==> config.mk <==
export PLATFORM = ihp-sg13g2
export DESIGN_NAME = astack_seq_flat
export DESIGN_NICKNAME = d
export VERILOG_FILES = /design/src/rtl/astack_seq_if.sv /design/src/rtl/astack_seq.sv /design/src/flat_wrapper.sv
export SDC_FILE = /design/constraint.sdc
export NUM_CORES = 1
export LEC_CHECK = 0
export ABC_AREA = 1
export ABC_CLOCK_PERIOD_IN_PS = 2400
export BUFFER_PORTS_ARGS = -buffer_cell sg13g2_buf_4
export CELL_PAD_IN_SITES_DETAIL_PLACEMENT = 1
export CELL_PAD_IN_SITES_GLOBAL_PLACEMENT = 1
export CORE_MARGIN = 30
export CORE_UTILIZATION = 42
export CTS_CLUSTER_SIZE = 7
export DETAILED_ROUTE_END_ITERATION = 16
export GPL_TIMING_DRIVEN = 0
export HOLD_SLACK_MARGIN = 0.15
export PLACE_DENSITY_LB_ADDON = 0.1
export RECOVER_POWER = 25
export SYNTH_ARGS = -nofsm -noshare
export SYNTH_HDL_FRONTEND = slang
export SYNTH_SLANG_ARGS = --single-unit
==> constraint.sdc <==
create_clock -name clk -period 2.4 [get_ports clk]
set_input_delay 0.24 -clock clk [delete_from_list [all_inputs] [get_ports clk]]
set_output_delay 0.24 -clock clk [all_outputs]
set_load 0.02 [all_outputs]
==> src/rtl/astack_seq_if.sv <==
// rtl/astack_seq_if.sv - command and astack-side signal bundle for astack_seq
interface astack_seq_if #(
    parameter int W = 16
);
    logic         cmd_valid;
    logic         cmd_ready;
    logic [3:0]   cmd_op;
    logic [W-1:0] cmd_imm;
    logic [2:0]   cmd_n;
    logic         stk_cs;
    logic [2:0]   stk_mode;
    logic [2:0]   stk_dsel;
    logic [W-1:0] stk_r0in;
    logic [W-1:0] stk_r1in;
    logic [W-1:0] stk_r0out;
    logic [W-1:0] stk_r1out;

    modport master (
        output cmd_valid, cmd_op, cmd_imm, cmd_n, stk_r0out, stk_r1out,
        input  cmd_ready, stk_cs, stk_mode, stk_dsel, stk_r0in, stk_r1in
    );

    modport slave (
        input  cmd_valid, cmd_op, cmd_imm, cmd_n, stk_r0out, stk_r1out,
        output cmd_ready, stk_cs, stk_mode, stk_dsel, stk_r0in, stk_r1in
    );
endinterface

==> src/rtl/astack_seq.sv <==
// rtl/astack_seq.sv - stack-machine opcode sequencer for astack; ASTACK_SEQ_MUL_EN enables MUL (op 13)
module astack_seq #(
    parameter int W  = 16,
    parameter int D  = 16,
    localparam int DW = $clog2(D + 1)
) (
    input  logic          clk,
    input  logic          rst,
    astack_seq_if.slave   bus,
    output logic          done,
    output logic          err,
    output logic [1:0]    err_code,
    output logic          err_sticky,
    output logic [DW-1:0] depth
);
    localparam logic [3:0] OP_NOP  = 4'd0,  OP_LIT  = 4'd1,  OP_DROP = 4'd2,  OP_DUP  = 4'd3;
    localparam logic [3:0] OP_SWAP = 4'd4,  OP_OVER = 4'd5,  OP_PICK = 4'd6,  OP_ROT  = 4'd7;
    localparam logic [3:0] OP_ADD  = 4'd8,  OP_SUB  = 4'd9,  OP_AND  = 4'd10, OP_OR   = 4'd11;
    localparam logic [3:0] OP_XOR  = 4'd12, OP_MUL  = 4'd13, OP_REPL = 4'd14;

    localparam logic [2:0] M_NONE = 3'd0, M_PUSH = 3'd1, M_POP = 3'd2, M_REP1 = 3'd3;
    localparam logic [2:0] M_REP2 = 3'd4, M_POPREP = 3'd5, M_BUB = 3'd6;

    typedef enum logic [1:0] {S_IDLE, S_READ, S_WRITE} state_t;
    state_t state, state_nxt;

    logic [3:0]   op_q;
    logic [W-1:0] imm_q, t_q, x_q;
    logic [2:0]   n_q;
    logic         legal_q, push_q, pop_q, sticky_q;
    logic [1:0]   code_q, err_code_q;

    logic [3:0]   need;
    logic         pushes, pops, bad_op;
    logic [1:0]   chk_code;
    logic [2:0]   wr_mode;
    logic [W-1:0] wr_r0;

    // Legality of the offered command against the current depth: illegal, then underflow, then overflow.
    always_comb begin
        need   = 4'd0;
        pushes = 1'b0;
        pops   = 1'b0;
        bad_op = 1'b0;
        case (bus.cmd_op)
            OP_NOP:  ;
            OP_LIT:  pushes = 1'b1;
            OP_DROP: begin need = 4'd1; pops = 1'b1; end
            OP_DUP:  begin need = 4'd1; pushes = 1'b1; end
            OP_SWAP: need = 4'd2;
            OP_OVER: begin need = 4'd2; pushes = 1'b1; end
            OP_PICK: begin need = 4'(bus.cmd_n) + 4'd1; pushes = 1'b1; end
            OP_ROT:  need = 4'd3;
            OP_ADD, OP_SUB, OP_AND, OP_OR, OP_XOR: begin need = 4'd2; pops = 1'b1; end
`ifdef ASTACK_SEQ_MUL_EN
            OP_MUL:  begin need = 4'd2; pops = 1'b1; end
`endif
            OP_REPL: need = 4'd1;
            default: bad_op = 1'b1;
        endcase
        if (bad_op)
            chk_code = 2'd3;
        else if (32'(depth) < 32'(need))
            chk_code = 2'd1;
        else if (pushes && (32'(depth) == D))
            chk_code = 2'd2;
        else
            chk_code = 2'd0;
    end

    always_ff @(posedge clk or posedge rst) begin
        if (rst) state <= S_IDLE;
        else     state <= state_nxt;
    end

    always_comb begin
        state_nxt = state;
        case (state)
            S_IDLE:  if (bus.cmd_valid) state_nxt = S_READ;
            S_READ:  state_nxt = S_WRITE;
            S_WRITE: state_nxt = S_IDLE;
            default: state_nxt = S_IDLE;
        endcase
    end

    always_ff @(posedge clk or posedge rst) begin
        if (rst) begin
            op_q       <= OP_NOP;
            imm_q      <= '0;
            n_q        <= '0;
            t_q        <= '0;
            x_q        <= '0;
            legal_q    <= 1'b0;
            code_q     <= 2'd0;
            push_q     <= 1'b0;
            pop_q      <= 1'b0;
            err_code_q <= 2'd0;
            sticky_q   <= 1'b0;
            depth      <= '0;
        end else begin
            case (state)
                S_IDLE: if (bus.cmd_valid) begin
                    op_q    <= bus.cmd_op;
                    imm_q   <= bus.cmd_imm;
                    n_q     <= bus.cmd_n;
                    legal_q <= (chk_code == 2'd0);
                    code_q  <= chk_code;
                    push_q  <= pushes;
                    pop_q   <= pops;
                end
                S_READ: begin
                    t_q <= bus.stk_r0out;
                    x_q <= bus.stk_r1out;
                end
                S_WRITE: begin
                    if (legal_q) begin
                        if (push_q)     depth <= depth + DW'(1);
                        else if (pop_q) depth <= depth - DW'(1);
                    end else begin
                        err_code_q <= code_q;
                        sticky_q   <= 1'b1;
                    end
                end
                default: ;
            endcase
        end
    end

    // X is whatever entry dsel selected during READ: N, entry n for PICK, entry 2 for ROT.
    always_comb begin
        wr_mode = M_NONE;
        wr_r0   = '0;
        case (op_q)
            OP_LIT:  begin wr_mode = M_PUSH;   wr_r0 = imm_q; end
            OP_DROP: wr_mode = M_POP;
            OP_DUP:  begin wr_mode = M_PUSH;   wr_r0 = t_q; end
            OP_SWAP: begin wr_mode = M_REP2;   wr_r0 = x_q; end
            OP_OVER, OP_PICK: begin wr_mode = M_PUSH; wr_r0 = x_q; end
            OP_ROT:  begin wr_mode = M_BUB;    wr_r0 = x_q; end
            OP_ADD:  begin wr_mode = M_POPREP; wr_r0 = x_q + t_q; end
            OP_SUB:  begin wr_mode = M_POPREP; wr_r0 = x_q - t_q; end
            OP_AND:  begin wr_mode = M_POPREP; wr_r0 = x_q & t_q; end
            OP_OR:   begin wr_mode = M_POPREP; wr_r0 = x_q | t_q; end
            OP_XOR:  begin wr_mode = M_POPREP; wr_r0 = x_q ^ t_q; end
`ifdef ASTACK_SEQ_MUL_EN
            OP_MUL:  begin wr_mode = M_POPREP; wr_r0 = x_q * t_q; end
`endif
            OP_REPL: begin wr_mode = M_REP1;   wr_r0 = imm_q; end
            default: ;
        endcase
    end

    always_comb begin
        bus.cmd_ready = (state == S_IDLE);
        bus.stk_cs    = 1'b0;
        bus.stk_mode  = M_NONE;
        bus.stk_dsel  = 3'd0;
        bus.stk_r0in  = '0;
        bus.stk_r1in  = '0;
        done          = 1'b0;
        err           = 1'b0;
        case (state)
            S_READ: begin
                if (op_q == OP_PICK)     bus.stk_dsel = n_q;
                else if (op_q == OP_ROT) bus.stk_dsel = 3'd2;
                else                     bus.stk_dsel = 3'd1;
            end
            S_WRITE: begin
                done = legal_q;
                err  = ~legal_q;
                if (legal_q && (op_q != OP_NOP)) begin
                    bus.stk_cs   = 1'b1;
                    bus.stk_mode = wr_mode;
                    bus.stk_r0in = wr_r0;
                    bus.stk_r1in = t_q;
                    bus.stk_dsel = (op_q == OP_ROT) ? 3'd2 : 3'd0;
                end
            end
            default: ;
        endcase
        err_code   = (state == S_WRITE && !legal_q) ? code_q : err_code_q;
        err_sticky = sticky_q | (state == S_WRITE && !legal_q);
    end
endmodule
==> src/flat_wrapper.sv <==
// flat-port wrapper written by rule: the top's interface ports become plain ports
module astack_seq_flat 
#(
    parameter int W  = 16,
    parameter int D  = 16,
    localparam int DW = $clog2(D + 1)
)
  (clk, rst, done, err, err_code, err_sticky, depth, bus_cmd_valid, bus_cmd_op, bus_cmd_imm, bus_cmd_n, bus_stk_r0out, bus_stk_r1out, bus_cmd_ready, bus_stk_cs, bus_stk_mode, bus_stk_dsel, bus_stk_r0in, bus_stk_r1in);
  astack_seq_if #(.W(W)) bus_i ();
  input  logic clk;
  input  logic rst;
  output logic done;
  output logic err;
  output logic [1:0] err_code;
  output logic err_sticky;
  output logic [DW-1:0] depth;
  input wire logic [$bits(bus_i.cmd_valid)-1:0] bus_cmd_valid;
  input wire logic [$bits(bus_i.cmd_op)-1:0] bus_cmd_op;
  input wire logic [$bits(bus_i.cmd_imm)-1:0] bus_cmd_imm;
  input wire logic [$bits(bus_i.cmd_n)-1:0] bus_cmd_n;
  input wire logic [$bits(bus_i.stk_r0out)-1:0] bus_stk_r0out;
  input wire logic [$bits(bus_i.stk_r1out)-1:0] bus_stk_r1out;
  output wire logic [$bits(bus_i.cmd_ready)-1:0] bus_cmd_ready;
  output wire logic [$bits(bus_i.stk_cs)-1:0] bus_stk_cs;
  output wire logic [$bits(bus_i.stk_mode)-1:0] bus_stk_mode;
  output wire logic [$bits(bus_i.stk_dsel)-1:0] bus_stk_dsel;
  output wire logic [$bits(bus_i.stk_r0in)-1:0] bus_stk_r0in;
  output wire logic [$bits(bus_i.stk_r1in)-1:0] bus_stk_r1in;
  assign bus_i.cmd_valid = bus_cmd_valid;
  assign bus_i.cmd_op = bus_cmd_op;
  assign bus_i.cmd_imm = bus_cmd_imm;
  assign bus_i.cmd_n = bus_cmd_n;
  assign bus_i.stk_r0out = bus_stk_r0out;
  assign bus_i.stk_r1out = bus_stk_r1out;
  assign bus_cmd_ready = bus_i.cmd_ready;
  assign bus_stk_cs = bus_i.stk_cs;
  assign bus_stk_mode = bus_i.stk_mode;
  assign bus_stk_dsel = bus_i.stk_dsel;
  assign bus_stk_r0in = bus_i.stk_r0in;
  assign bus_stk_r1in = bus_i.stk_r1in;
  astack_seq #(.W(W), .D(D)) u_core (.clk(clk), .rst(rst), .bus(bus_i), .done(done), .err(err), .err_code(err_code), .err_sticky(err_sticky), .depth(depth));
endmodule
==> ihp-sg13g2_excerpts/config.mk <==
# From ihp-sg13g2/config.mk (excerpt)
# The design's config.mk overrides what is set with ?=.
export DONT_USE_CELLS += \
sg13g2_lgcp_1 \
sg13g2_sighold \
sg13g2_slgcp_1 \
sg13g2_dfrbp_2
export IO_PLACER_V ?= Metal2
export IO_PLACER_H ?= Metal3
export CORE_MARGIN ?= 17.5
export PLACE_DENSITY ?= 0.65
export MIN_ROUTING_LAYER    ?= Metal2
export MAX_ROUTING_LAYER    ?= Metal5
==> ihp-sg13g2_excerpts/tech.lef <==
# From ihp-sg13g2/lef/sg13g2_tech.lef (excerpt)
LAYER Metal2
  TYPE ROUTING ;
  DIRECTION VERTICAL ;
  PITCH 0.48 ;
  WIDTH 0.20 ;
END Metal2
LAYER Metal3
  TYPE ROUTING ;
  DIRECTION HORIZONTAL ;
  PITCH 0.42 ;
  WIDTH 0.20 ;
END Metal3
LAYER Metal4
  TYPE ROUTING ;
  DIRECTION VERTICAL ;
  PITCH 0.48 ;
  WIDTH 0.20 ;
END Metal4
LAYER Metal5
  TYPE ROUTING ;
  DIRECTION HORIZONTAL ;
  PITCH 0.42 ;
  WIDTH 0.20 ;
END Metal5
# From ihp-sg13g2/lef/sg13g2_stdcell.lef (excerpt)
SITE CoreSite
  CLASS CORE ;
  SIZE 0.48 BY 3.78 ;
END CoreSite
==> ihp-sg13g2_excerpts/setRC.tcl <==
# From ihp-sg13g2/setRC.tcl (excerpt)
# Resistance in kohm and capacitance in pF, per um of wire. Final timing uses extracted values instead.
set_layer_rc -layer Metal2 -resistance 2.53519E-03 -capacitance 1.69121E-04
set_layer_rc -layer Metal3 -resistance 1.54329E-03 -capacitance 1.82832E-04
set_layer_rc -layer Metal4 -resistance 6.31424E-04 -capacitance 1.66454E-04
set_layer_rc -layer Metal5 -resistance 6.84051E-04 -capacitance 8.57431E-05
set_wire_rc -signal -resistance 2.07259E-03 -capacitance 1.73072E-04
set_wire_rc -clock -resistance 2.48603E-03 -capacitance 1.44812E-04
==> ihp-sg13g2_excerpts/cells.lib <==
/* Excerpt of the cell library that the flow read, with its values unchanged. Cells: for some kinds
   of gate, the type with the most instances after synthesis. It also covers part of the worst setup
   path after synthesis. Some of that path's arcs have their delay table, in full. Further tables
   are examples, with their first few index points only. Everything else is left out. */
/* ihp-sg13g2/lib/sg13g2_stdcell_typ_1p20V_25C.lib */
library (sg13g2_stdcell_typ_1p20V_25C) {
  delay_model : table_lookup;
  capacitive_load_unit (1,pf);
  leakage_power_unit : "1pW";
  time_unit : "1ns";
  voltage_unit : "1V";
  input_threshold_pct_fall : 50;
  input_threshold_pct_rise : 50;
  nom_temperature : 25;
  nom_voltage : 1.2;
  output_threshold_pct_fall : 50;
  output_threshold_pct_rise : 50;
  slew_lower_threshold_pct_fall : 20;
  slew_lower_threshold_pct_rise : 20;
  slew_upper_threshold_pct_fall : 80;
  slew_upper_threshold_pct_rise : 80;
  operating_conditions (sg13g2_stdcell_typ_1p20V_25C) {
    process : 1;
    temperature : 25;
    voltage : 1.2;
  }
  lu_table_template (TIMING_DELAY_7x7ds1) {
    variable_1 : input_net_transition;
    variable_2 : total_output_net_capacitance;
  }
  power_lut_template (passive_POWER_7x1ds1) {
    variable_1 : input_transition_time;
  }
  cell (sg13g2_dfrbpq_1) {
    area : 48.9888;
    cell_leakage_power : 510.516;
    pin (Q) {
      direction : "output";
      function : "IQ";
      max_capacitance : 0.3;
    }
    pin (CLK) {
      direction : "input";
      capacitance : 0.00276968;
      internal_power () {
        rise_power (passive_POWER_7x1ds1) {
          index_1 ("0.0186, 0.0966, 0.174");
          values ( \
            "0.0110468, 0.0106605, 0.0106869" \
          );
        }
      }
    }
    pin (D) {
      direction : "input";
      capacitance : 0.00141962;
    }
    pin (RESET_B) {
      direction : "input";
      capacitance : 0.00508666;
    }
    ff (IQ,IQN) {
      clear : "RESET_B'";
      clocked_on : "CLK";
      next_state : "D";
    }
  }
  cell (sg13g2_inv_1) {
    area : 5.4432;
    cell_leakage_power : 63.0032;
    pin (Y) {
      direction : "output";
      function : "!(A)";
      max_capacitance : 0.3;
    }
    pin (A) {
      direction : "input";
      capacitance : 0.00286745;
    }
  }
  cell (sg13g2_nand2_1) {
    area : 7.2576;
    cell_leakage_power : 81.2456;
    pin (Y) {
      direction : "output";
      function : "!(A*B)";
      max_capacitance : 0.3;
    }
    pin (A) {
      direction : "input";
      capacitance : 0.00288593;
    }
    pin (B) {
      direction : "input";
      capacitance : 0.00297812;
    }
  }
  cell (sg13g2_nand3_1) {
    area : 9.072;
    pin (Y) {
      direction : "output";
      function : "!(A*B*C)";
      max_capacitance : 0.3;
      timing () {
        related_pin : "A";
        timing_sense : negative_unate;
        timing_type : combinational;
        cell_rise (TIMING_DELAY_7x7ds1) {
          index_1 ("0.0186, 0.0966, 0.174, 0.3294, 0.6408, 1.263, 2.5074");
          index_2 ("0.001, 0.0234, 0.039, 0.0648, 0.108, 0.18, 0.3");
          values ( \
            "0.0256186, 0.0893872, 0.132626, 0.204086, 0.323584, 0.523091, 0.854981", \
            "0.0492942, 0.132368, 0.176997, 0.248766, 0.368561, 0.568178, 0.900278", \
            "0.0610425, 0.166523, 0.216295, 0.290763, 0.410918, 0.610094, 0.942383", \
            "0.0764684, 0.219743, 0.282208, 0.3685, 0.496372, 0.6983, 1.03041", \
            "0.093772, 0.296743, 0.380926, 0.493789, 0.64748, 0.868578, 1.20932", \
            "0.109851, 0.394886, 0.516224, 0.669968, 0.874703, 1.14801, 1.53438", \
            "0.116703, 0.512206, 0.685813, 0.909425, 1.19502, 1.56868, 2.06045" \
          );
        }
      }
    }
    pin (A) {
      direction : "input";
      capacitance : 0.00287977;
    }
    pin (B) {
      direction : "input";
      capacitance : 0.00300949;
    }
    pin (C) {
      direction : "input";
      capacitance : 0.00297917;
    }
  }
  cell (sg13g2_nor2_1) {
    area : 7.2576;
    cell_leakage_power : 82.9235;
    pin (Y) {
      direction : "output";
      function : "!(A+B)";
      max_capacitance : 0.3;
    }
    pin (A) {
      direction : "input";
      capacitance : 0.00304068;
    }
    pin (B) {
      direction : "input";
      capacitance : 0.00291906;
    }
  }
  cell (sg13g2_nor2_2) {
    area : 10.8864;
    pin (Y) {
      direction : "output";
      function : "!(A+B)";
      max_capacitance : 0.3;
      timing () {
        related_pin : "B";
        timing_sense : negative_unate;
        timing_type : combinational;
        cell_rise (TIMING_DELAY_7x7ds1) {
          index_1 ("0.0186, 0.0966, 0.174, 0.3294, 0.6408, 1.263, 2.5074");
          index_2 ("0.001, 0.0234, 0.039, 0.0648, 0.108, 0.18, 0.3");
          values ( \
            "0.0310609, 0.0993172, 0.144975, 0.219761, 0.344584, 0.552478, 0.899323", \
            "0.0515849, 0.133242, 0.179925, 0.255235, 0.380412, 0.588677, 0.935714", \
            "0.062146, 0.161613, 0.212425, 0.289809, 0.415365, 0.623506, 0.970105", \
            "0.0767924, 0.204997, 0.266687, 0.354271, 0.486423, 0.696637, 1.04305", \
            "0.0960221, 0.26652, 0.346924, 0.456857, 0.612191, 0.839146, 1.19266", \
            "0.121341, 0.34647, 0.454533, 0.599503, 0.797765, 1.07213, 1.46405", \
            "0.153764, 0.45101, 0.594452, 0.790402, 1.05603, 1.41106, 1.90204" \
          );
        }
      }
    }
    pin (A) {
      direction : "input";
      capacitance : 0.00580332;
    }
    pin (B) {
      direction : "input";
      capacitance : 0.00560432;
    }
  }
  cell (sg13g2_o21ai_1) {
    area : 9.072;
    cell_leakage_power : 126.64;
    pin (Y) {
      direction : "output";
      function : "!((A1+A2)*B1)";
      max_capacitance : 0.3;
    }
    pin (A1) {
      direction : "input";
      capacitance : 0.00337155;
    }
    pin (A2) {
      direction : "input";
      capacitance : 0.0033406;
    }
    pin (B1) {
      direction : "input";
      capacitance : 0.00320963;
    }
  }
}
The excerpt's cells in the synthesized netlist
{"lib_cell": "nand2_1", "n": 116, "total_area_um2": 841.9}
{"lib_cell": "inv_1", "n": 109, "total_area_um2": 593.3}
{"lib_cell": "o21ai_1", "n": 78, "total_area_um2": 707.6}
{"lib_cell": "dfrbpq_1", "n": 70, "total_area_um2": 3429.2}
{"lib_cell": "nor2_1", "n": 65, "total_area_um2": 471.7}
{"lib_cell": "nand3_1", "n": 37, "total_area_um2": 335.7}
{"lib_cell": "nor2_2", "n": 2, "total_area_um2": 21.8}
{"lib_cell": "types not in the excerpt (21)", "n": 192, "total_area_um2": 2136.5}
{"lib_cell": "all cells", "n": 669, "total_area_um2": 8537.7}

Cell delays on the worst setup path before layout
No wires, ideal clock.
{"block": "synth_launch", "path_kind": "register to output", "launch_clock_arrival_ns": 0.0000}
{"lib_cell": "dfrbpq_1", "arc": "CLK -> Q", "edges": "rise -> rise", "input_transition_ns": 0.0000, "output_load_pF": 0.0087, "cell_delay_ns": 0.1698, "t_out_ns": 0.1698}
{"lib_cell": "buf_8", "arc": "A -> X", "edges": "rise -> rise", "input_transition_ns": 0.0467, "output_load_pF": 0.0275, "cell_delay_ns": 0.0799, "t_out_ns": 0.2497}
{"lib_cell": "inv_2", "arc": "A -> Y", "edges": "rise -> fall", "input_transition_ns": 0.0284, "output_load_pF": 0.0085, "cell_delay_ns": 0.0289, "t_out_ns": 0.2786}
{"lib_cell": "nor2_2", "arc": "B -> Y", "edges": "fall -> rise", "input_transition_ns": 0.0208, "output_load_pF": 0.0146, "cell_delay_ns": 0.0732, "t_out_ns": 0.3518}
{"lib_cell": "nand2_2", "arc": "A -> Y", "edges": "rise -> fall", "input_transition_ns": 0.0779, "output_load_pF": 0.0248, "cell_delay_ns": 0.1042, "t_out_ns": 0.4560}
{"lib_cell": "nand2_1", "arc": "A -> Y", "edges": "fall -> rise", "input_transition_ns": 0.0915, "output_load_pF": 0.0057, "cell_delay_ns": 0.0600, "t_out_ns": 0.5160}
{"lib_cell": "nand2_2", "arc": "A -> Y", "edges": "rise -> fall", "input_transition_ns": 0.0475, "output_load_pF": 0.0057, "cell_delay_ns": 0.0466, "t_out_ns": 0.5626}
{"lib_cell": "nand3_1", "arc": "A -> Y", "edges": "fall -> rise", "input_transition_ns": 0.0348, "output_load_pF": 0.0092, "cell_delay_ns": 0.0555, "t_out_ns": 0.6181}
{"lib_cell": "nand2_2", "arc": "B -> Y", "edges": "rise -> fall", "input_transition_ns": 0.0645, "output_load_pF": 0.0093, "cell_delay_ns": 0.0670, "t_out_ns": 0.6852}
{"lib_cell": "o21ai_1", "arc": "A1 -> Y", "edges": "fall -> rise", "input_transition_ns": 0.0441, "output_load_pF": 0.0092, "cell_delay_ns": 0.1341, "t_out_ns": 0.8192}
{"lib_cell": "nand2_2", "arc": "A -> Y", "edges": "rise -> fall", "input_transition_ns": 0.1294, "output_load_pF": 0.0113, "cell_delay_ns": 0.0831, "t_out_ns": 0.9024}
{"lib_cell": "nand3_1", "arc": "A -> Y", "edges": "fall -> rise", "input_transition_ns": 0.0636, "output_load_pF": 0.0058, "cell_delay_ns": 0.0555, "t_out_ns": 0.9578}
{"lib_cell": "[2 not listed]"}
{"lib_cell": "nand3_1", "arc": "A -> Y", "edges": "rise -> fall", "input_transition_ns": 0.0640, "output_load_pF": 0.0084, "cell_delay_ns": 0.1058, "t_out_ns": 1.2185}
{"lib_cell": "nand2_2", "arc": "A -> Y", "edges": "fall -> rise", "input_transition_ns": 0.0983, "output_load_pF": 0.0059, "cell_delay_ns": 0.0489, "t_out_ns": 1.2674}
{"lib_cell": "nand3_1", "arc": "A -> Y", "edges": "rise -> fall", "input_transition_ns": 0.0380, "output_load_pF": 0.0084, "cell_delay_ns": 0.0960, "t_out_ns": 1.3634}
{"lib_cell": "nand2_2", "arc": "A -> Y", "edges": "fall -> rise", "input_transition_ns": 0.0954, "output_load_pF": 0.0059, "cell_delay_ns": 0.0483, "t_out_ns": 1.4118}
{"lib_cell": "nand3_1", "arc": "A -> Y", "edges": "rise -> fall", "input_transition_ns": 0.0375, "output_load_pF": 0.0084, "cell_delay_ns": 0.0958, "t_out_ns": 1.5076}
{"lib_cell": "nand2_2", "arc": "A -> Y", "edges": "fall -> rise", "input_transition_ns": 0.0954, "output_load_pF": 0.0059, "cell_delay_ns": 0.0483, "t_out_ns": 1.5559}
{"lib_cell": "nand3_1", "arc": "A -> Y", "edges": "rise -> fall", "input_transition_ns": 0.0375, "output_load_pF": 0.0084, "cell_delay_ns": 0.0958, "t_out_ns": 1.6518}
{"lib_cell": "nand2_2", "arc": "A -> Y", "edges": "fall -> rise", "input_transition_ns": 0.0955, "output_load_pF": 0.0086, "cell_delay_ns": 0.0537, "t_out_ns": 1.7054}
{"lib_cell": "nand2_2", "arc": "A -> Y", "edges": "rise -> fall", "input_transition_ns": 0.0424, "output_load_pF": 0.0028, "cell_delay_ns": 0.0384, "t_out_ns": 1.7439}
{"lib_cell": "nand2_1", "arc": "A -> Y", "edges": "fall -> rise", "input_transition_ns": 0.0265, "output_load_pF": 0.0029, "cell_delay_ns": 0.0305, "t_out_ns": 1.7744}
{"lib_cell": "nand3_1", "arc": "A -> Y", "edges": "rise -> fall", "input_transition_ns": 0.0272, "output_load_pF": 0.0030, "cell_delay_ns": 0.0593, "t_out_ns": 1.8337}
{"lib_cell": "a21oi_1", "arc": "A1 -> Y", "edges": "fall -> rise", "input_transition_ns": 0.0588, "output_load_pF": 0.0200, "cell_delay_ns": 0.1749, "t_out_ns": 2.0086}
{"block": "synth_path_end", "arrival_ns": 2.0086, "required_ns": 2.1600, "path_slack_ns": 0.1514}

==> results.yml <==
drt:
  wl_microns: 31300
  vias: 5978
  drt-initial-drc-count: 374
  routedWlPerCell_microns: 32.8
  viasPerCell: 6.25
  drc: 0
  dr.pass1.iters: 4
  antenna_left: 0
worst_setup_path:
  arrival_ps: 2780
  critPathMaxStageDelay_ps: 210
  crit_type: "flop to output pin"
  crit_family: "simple AND/OR/NAND/NOR gates"
  cp_common_cell: "nand3_1"
  worstPathMaxFanout: 7
  required_ps: 2160
  critPathSlowestCell: "dfrbpq_2"
  worst-path-buf-inv: 7
  start_kind: "flop"
  cp-end-kind: "output pin"
timing:
  maxSlewViolCount: 0
  fin_skew_ps: 4.11
  min_period_over_period_pct: 126
  timing_hold_violations_final: 0
  setup_ws_ps: -621
  max_freq_ghz: 0.331
  setup_violations: 9
  max_slew_margin_pct: 83.2
  period_minus_slack_ps: 3020
  drv_fanout: 1
  grt_setup_unrepaired: "true"
  worst_pin_slew_ps: 421
run:
  drv_cap: 0
status:
  status: "finished, violations left"
  violations: "fanout limit, setup timing"
grt:
  grt_remaining_overflow: 0
  grt_usage_pct: 9.67
  antenna_found_initial: 0
  grt_first_pass_wirelength_microns: 44800
  grt_pass1_vias: 5927
  grt_max_degree: 17
cells_and_area:
  syn_to_final_growth_pct: 49.7
  antenna_cells: 0
  drive_gt1_share_pct: 21.0
  fin_util_pct: 64.3
  layout.nets: 1006
clock_network:
  root_buffer: "buf_8"
  clk_latency_ps: 290
  max-clock-path-buffers: 2
  clk_pin_slew_ps: 30
  cts.sinks: 70
  cts_max_level: 4
  cts_tree: "built"
  cts_buffers: 17
pwr:
  p_leak_nw: 441
  vdd_drop_max_mv: 9.98
  power.density_nw_per_um2: 504
synthesis:
  synthXorXnorAreaFrac_pct: 3.57
  synth-simple-area-share_pct: 25.2
  synth_comb_area_leader: "simple AND/OR/NAND/NOR gates"
  yosys_warnings: 1
  syn_area_sq_um: 8540
  synthCells: 669
  ys_seq_area_share_pct: 40.2
  synthMuxAreaShare_pct: 3.40
  synth-seq-cells: 70
  synth_area_per_cell_sq_um: 12.8
  synth_compound_area_share_pct: 18.1
  ys_types: 28
  syn_nets: 727
placed_design:
  hpwl_microns: 21400
  gp_congestion: 0.536
  pre_cts_slack_ps: -332
  io_buffers: 107
floorplanning:
  ios: 108
  initial_core_util_pct: 43.0
  tap-cell-count: 0
  die_y_microns: 203
  row_count: 37
  dieArea_sq_um: 41000
  die_x_microns: 203
  core_area_sq_um: 19900
hold_path:
  hp-class: "primary input to flop"
-- cells in the final DEF (no fill, tap or decap), types with 2 or more instances in the layout --
| cell type | count |
|---|---|
| a21o_1 | 2 |
| a21oi_1 | 38 |
| a21oi_2 | 12 |
| a221oi_1 | 7 |
| a22oi_1 | 23 |
| buf_1 | 109 |
| buf_16 | 16 |
| buf_2 | 10 |
| buf_4 | 100 |
| buf_8 | 14 |
| dfrbpq_1 | 67 |
| dfrbpq_2 | 3 |
| dlygate4sd3_1 | 49 |
| inv_1 | 111 |
| inv_2 | 9 |
| inv_4 | 2 |
| mux2_1 | 16 |
| nand2_1 | 109 |
| nand2_2 | 18 |
| nand2b_1 | 9 |
| nand3_1 | 37 |
| nand3b_1 | 7 |
| nand4_1 | 2 |
| nor2_1 | 53 |
| nor2_2 | 14 |
| nor3_1 | 9 |
| nor4_1 | 3 |
| o21ai_1 | 78 |
| or2_1 | 2 |
| xnor2_1 | 20 |
-- sequential cells by signal, summed over array words and instances (netlist names) --
| signal | flops |
|---|---|
| u_core.imm_q | 16 |
| u_core.t_q | 16 |
| u_core.x_q | 16 |
| u_core.depth | 5 |
| u_core.op_q | 4 |
| u_core.n_q | 3 |
| u_core.code_q | 2 |
| u_core.err_code_q | 2 |
| u_core.state | 2 |
| u_core.legal_q | 1 |
| u_core.pop_q | 1 |
| u_core.push_q | 1 |
| u_core.sticky_q | 1 |
-- stage by stage --
stage                     area (sq um)  TNS (ps)  hold slack (ps)  total power, mW  cells
final                            12800     -3930              184             6.44    956
after detailed placement         10300     -1030              282             4.25    805
after CTS                        12400     -3510              153             6.06    927
after global routing             12800     -5910              165             6.74    956
after global placement           10100      -719              279             4.12    776
after floorplan                   8540         0              266             3.56    669
-- layout make-up --
cell class                 instances  area (sq um)
multi-input combinational        464          4430
buffer                            21           201
inverter                         113           655
clock inverter                    10          54.4
timing repair buffer             261          3250
fill                            1379          7090
sequential                        70          3430
clock buffer                      17           749
-- metal layers --
metal   track usage, %  wire length, microns  vias up  share of wire [%]
Metal4           0.994                  2500        7                8.0
Metal5          0.0335                    55        -               0.18
Metal3            13.8                 12300      315                 39
Metal2            25.3                 16500     2841                 53
Metal1               -                     -     2815                  -
-- cells in the mapped netlist --
master / instances / area (sq um)
and2_1: 1 / 9.07
nor2_2: 2 / 21.8
buf_8: 1 / 23.6
nor4_1: 3 / 32.7
a22oi_1: 23 / 250
nor3_1: 10 / 90.7
a21oi_1: 48 / 435
nand3_1: 37 / 336
nand2b_1: 10 / 90.7
xnor2_1: 20 / 290
nand2_2: 11 / 120
nor2b_1: 1 / 9.07
inv_1: 109 / 593
xor2_1: 1 / 14.5
nand3b_1: 7 / 88.9
mux2_1: 16 / 290
inv_2: 4 / 29.0
buf_1: 19 / 138
nand4_1: 2 / 21.8
o21ai_1: 78 / 708
a21oi_2: 2 / 29.0
buf_4: 2 / 29.0
or2_1: 2 / 18.1
dfrbpq_1: 70 / 3430
nand2_1: 116 / 842
a221oi_1: 7 / 102
nor2_1: 65 / 472
a21o_1: 2 / 25.4
-- where the power goes --
part | switching, mW | total (mW) | internal, mW
clock network | 0.446 | 1.46 | 1.01
registers | 0.183 | 2.22 | 2.03
logic | 1.64 | 2.77 | 1.13
-- worst reg2reg max path, delay by kind of cell (launching register included) --
family	cells	stage delay [ps]
AOI/OAI and AO/OA	1	120
and+or+nand+nor	1	50
DFF	1	200
buffers and inverters	6	960
-- worst paths after layout --
check	startpoint	end	slack (ps)	depth (start not counted)
max	u_core.t_q[1]	bus_stk_r0in[15]	-620	27
min	bus_cmd_n[1]	u_core.n_q[1]	180	3
max reg2reg	u_core.state[0]	u_core.t_q[9]	930	8
min reg2reg	u_core.n_q[0]	u_core.n_q[0]	290	2
max in group asynchronous	rst	u_core.t_q[7]	1250	5
min in group asynchronous	rst	u_core.x_q[4]	480	3
-- logic make-up (layout without fill, tap and decap cells) --
group / Yosys count / count (layout)
AOI/OAI and AO/OA: 160 / 160
and+or+nand+nor: 267 / 267
DFF: 70 / 70
buffers and inverters: 135 / 422
xor gates and xnor gates: 21 / 21
muxes: 16 / 16
-- what timing repair did --
action	4_1_cts	5_1_grt
endpoints found under the setup margin	10	15
pin swaps	18	31
resized for setup	32	43
hold endpoints to repair	48	1
hold buffers	48	1
setup buffers	50	47
(Power assumes the default switching activity.)
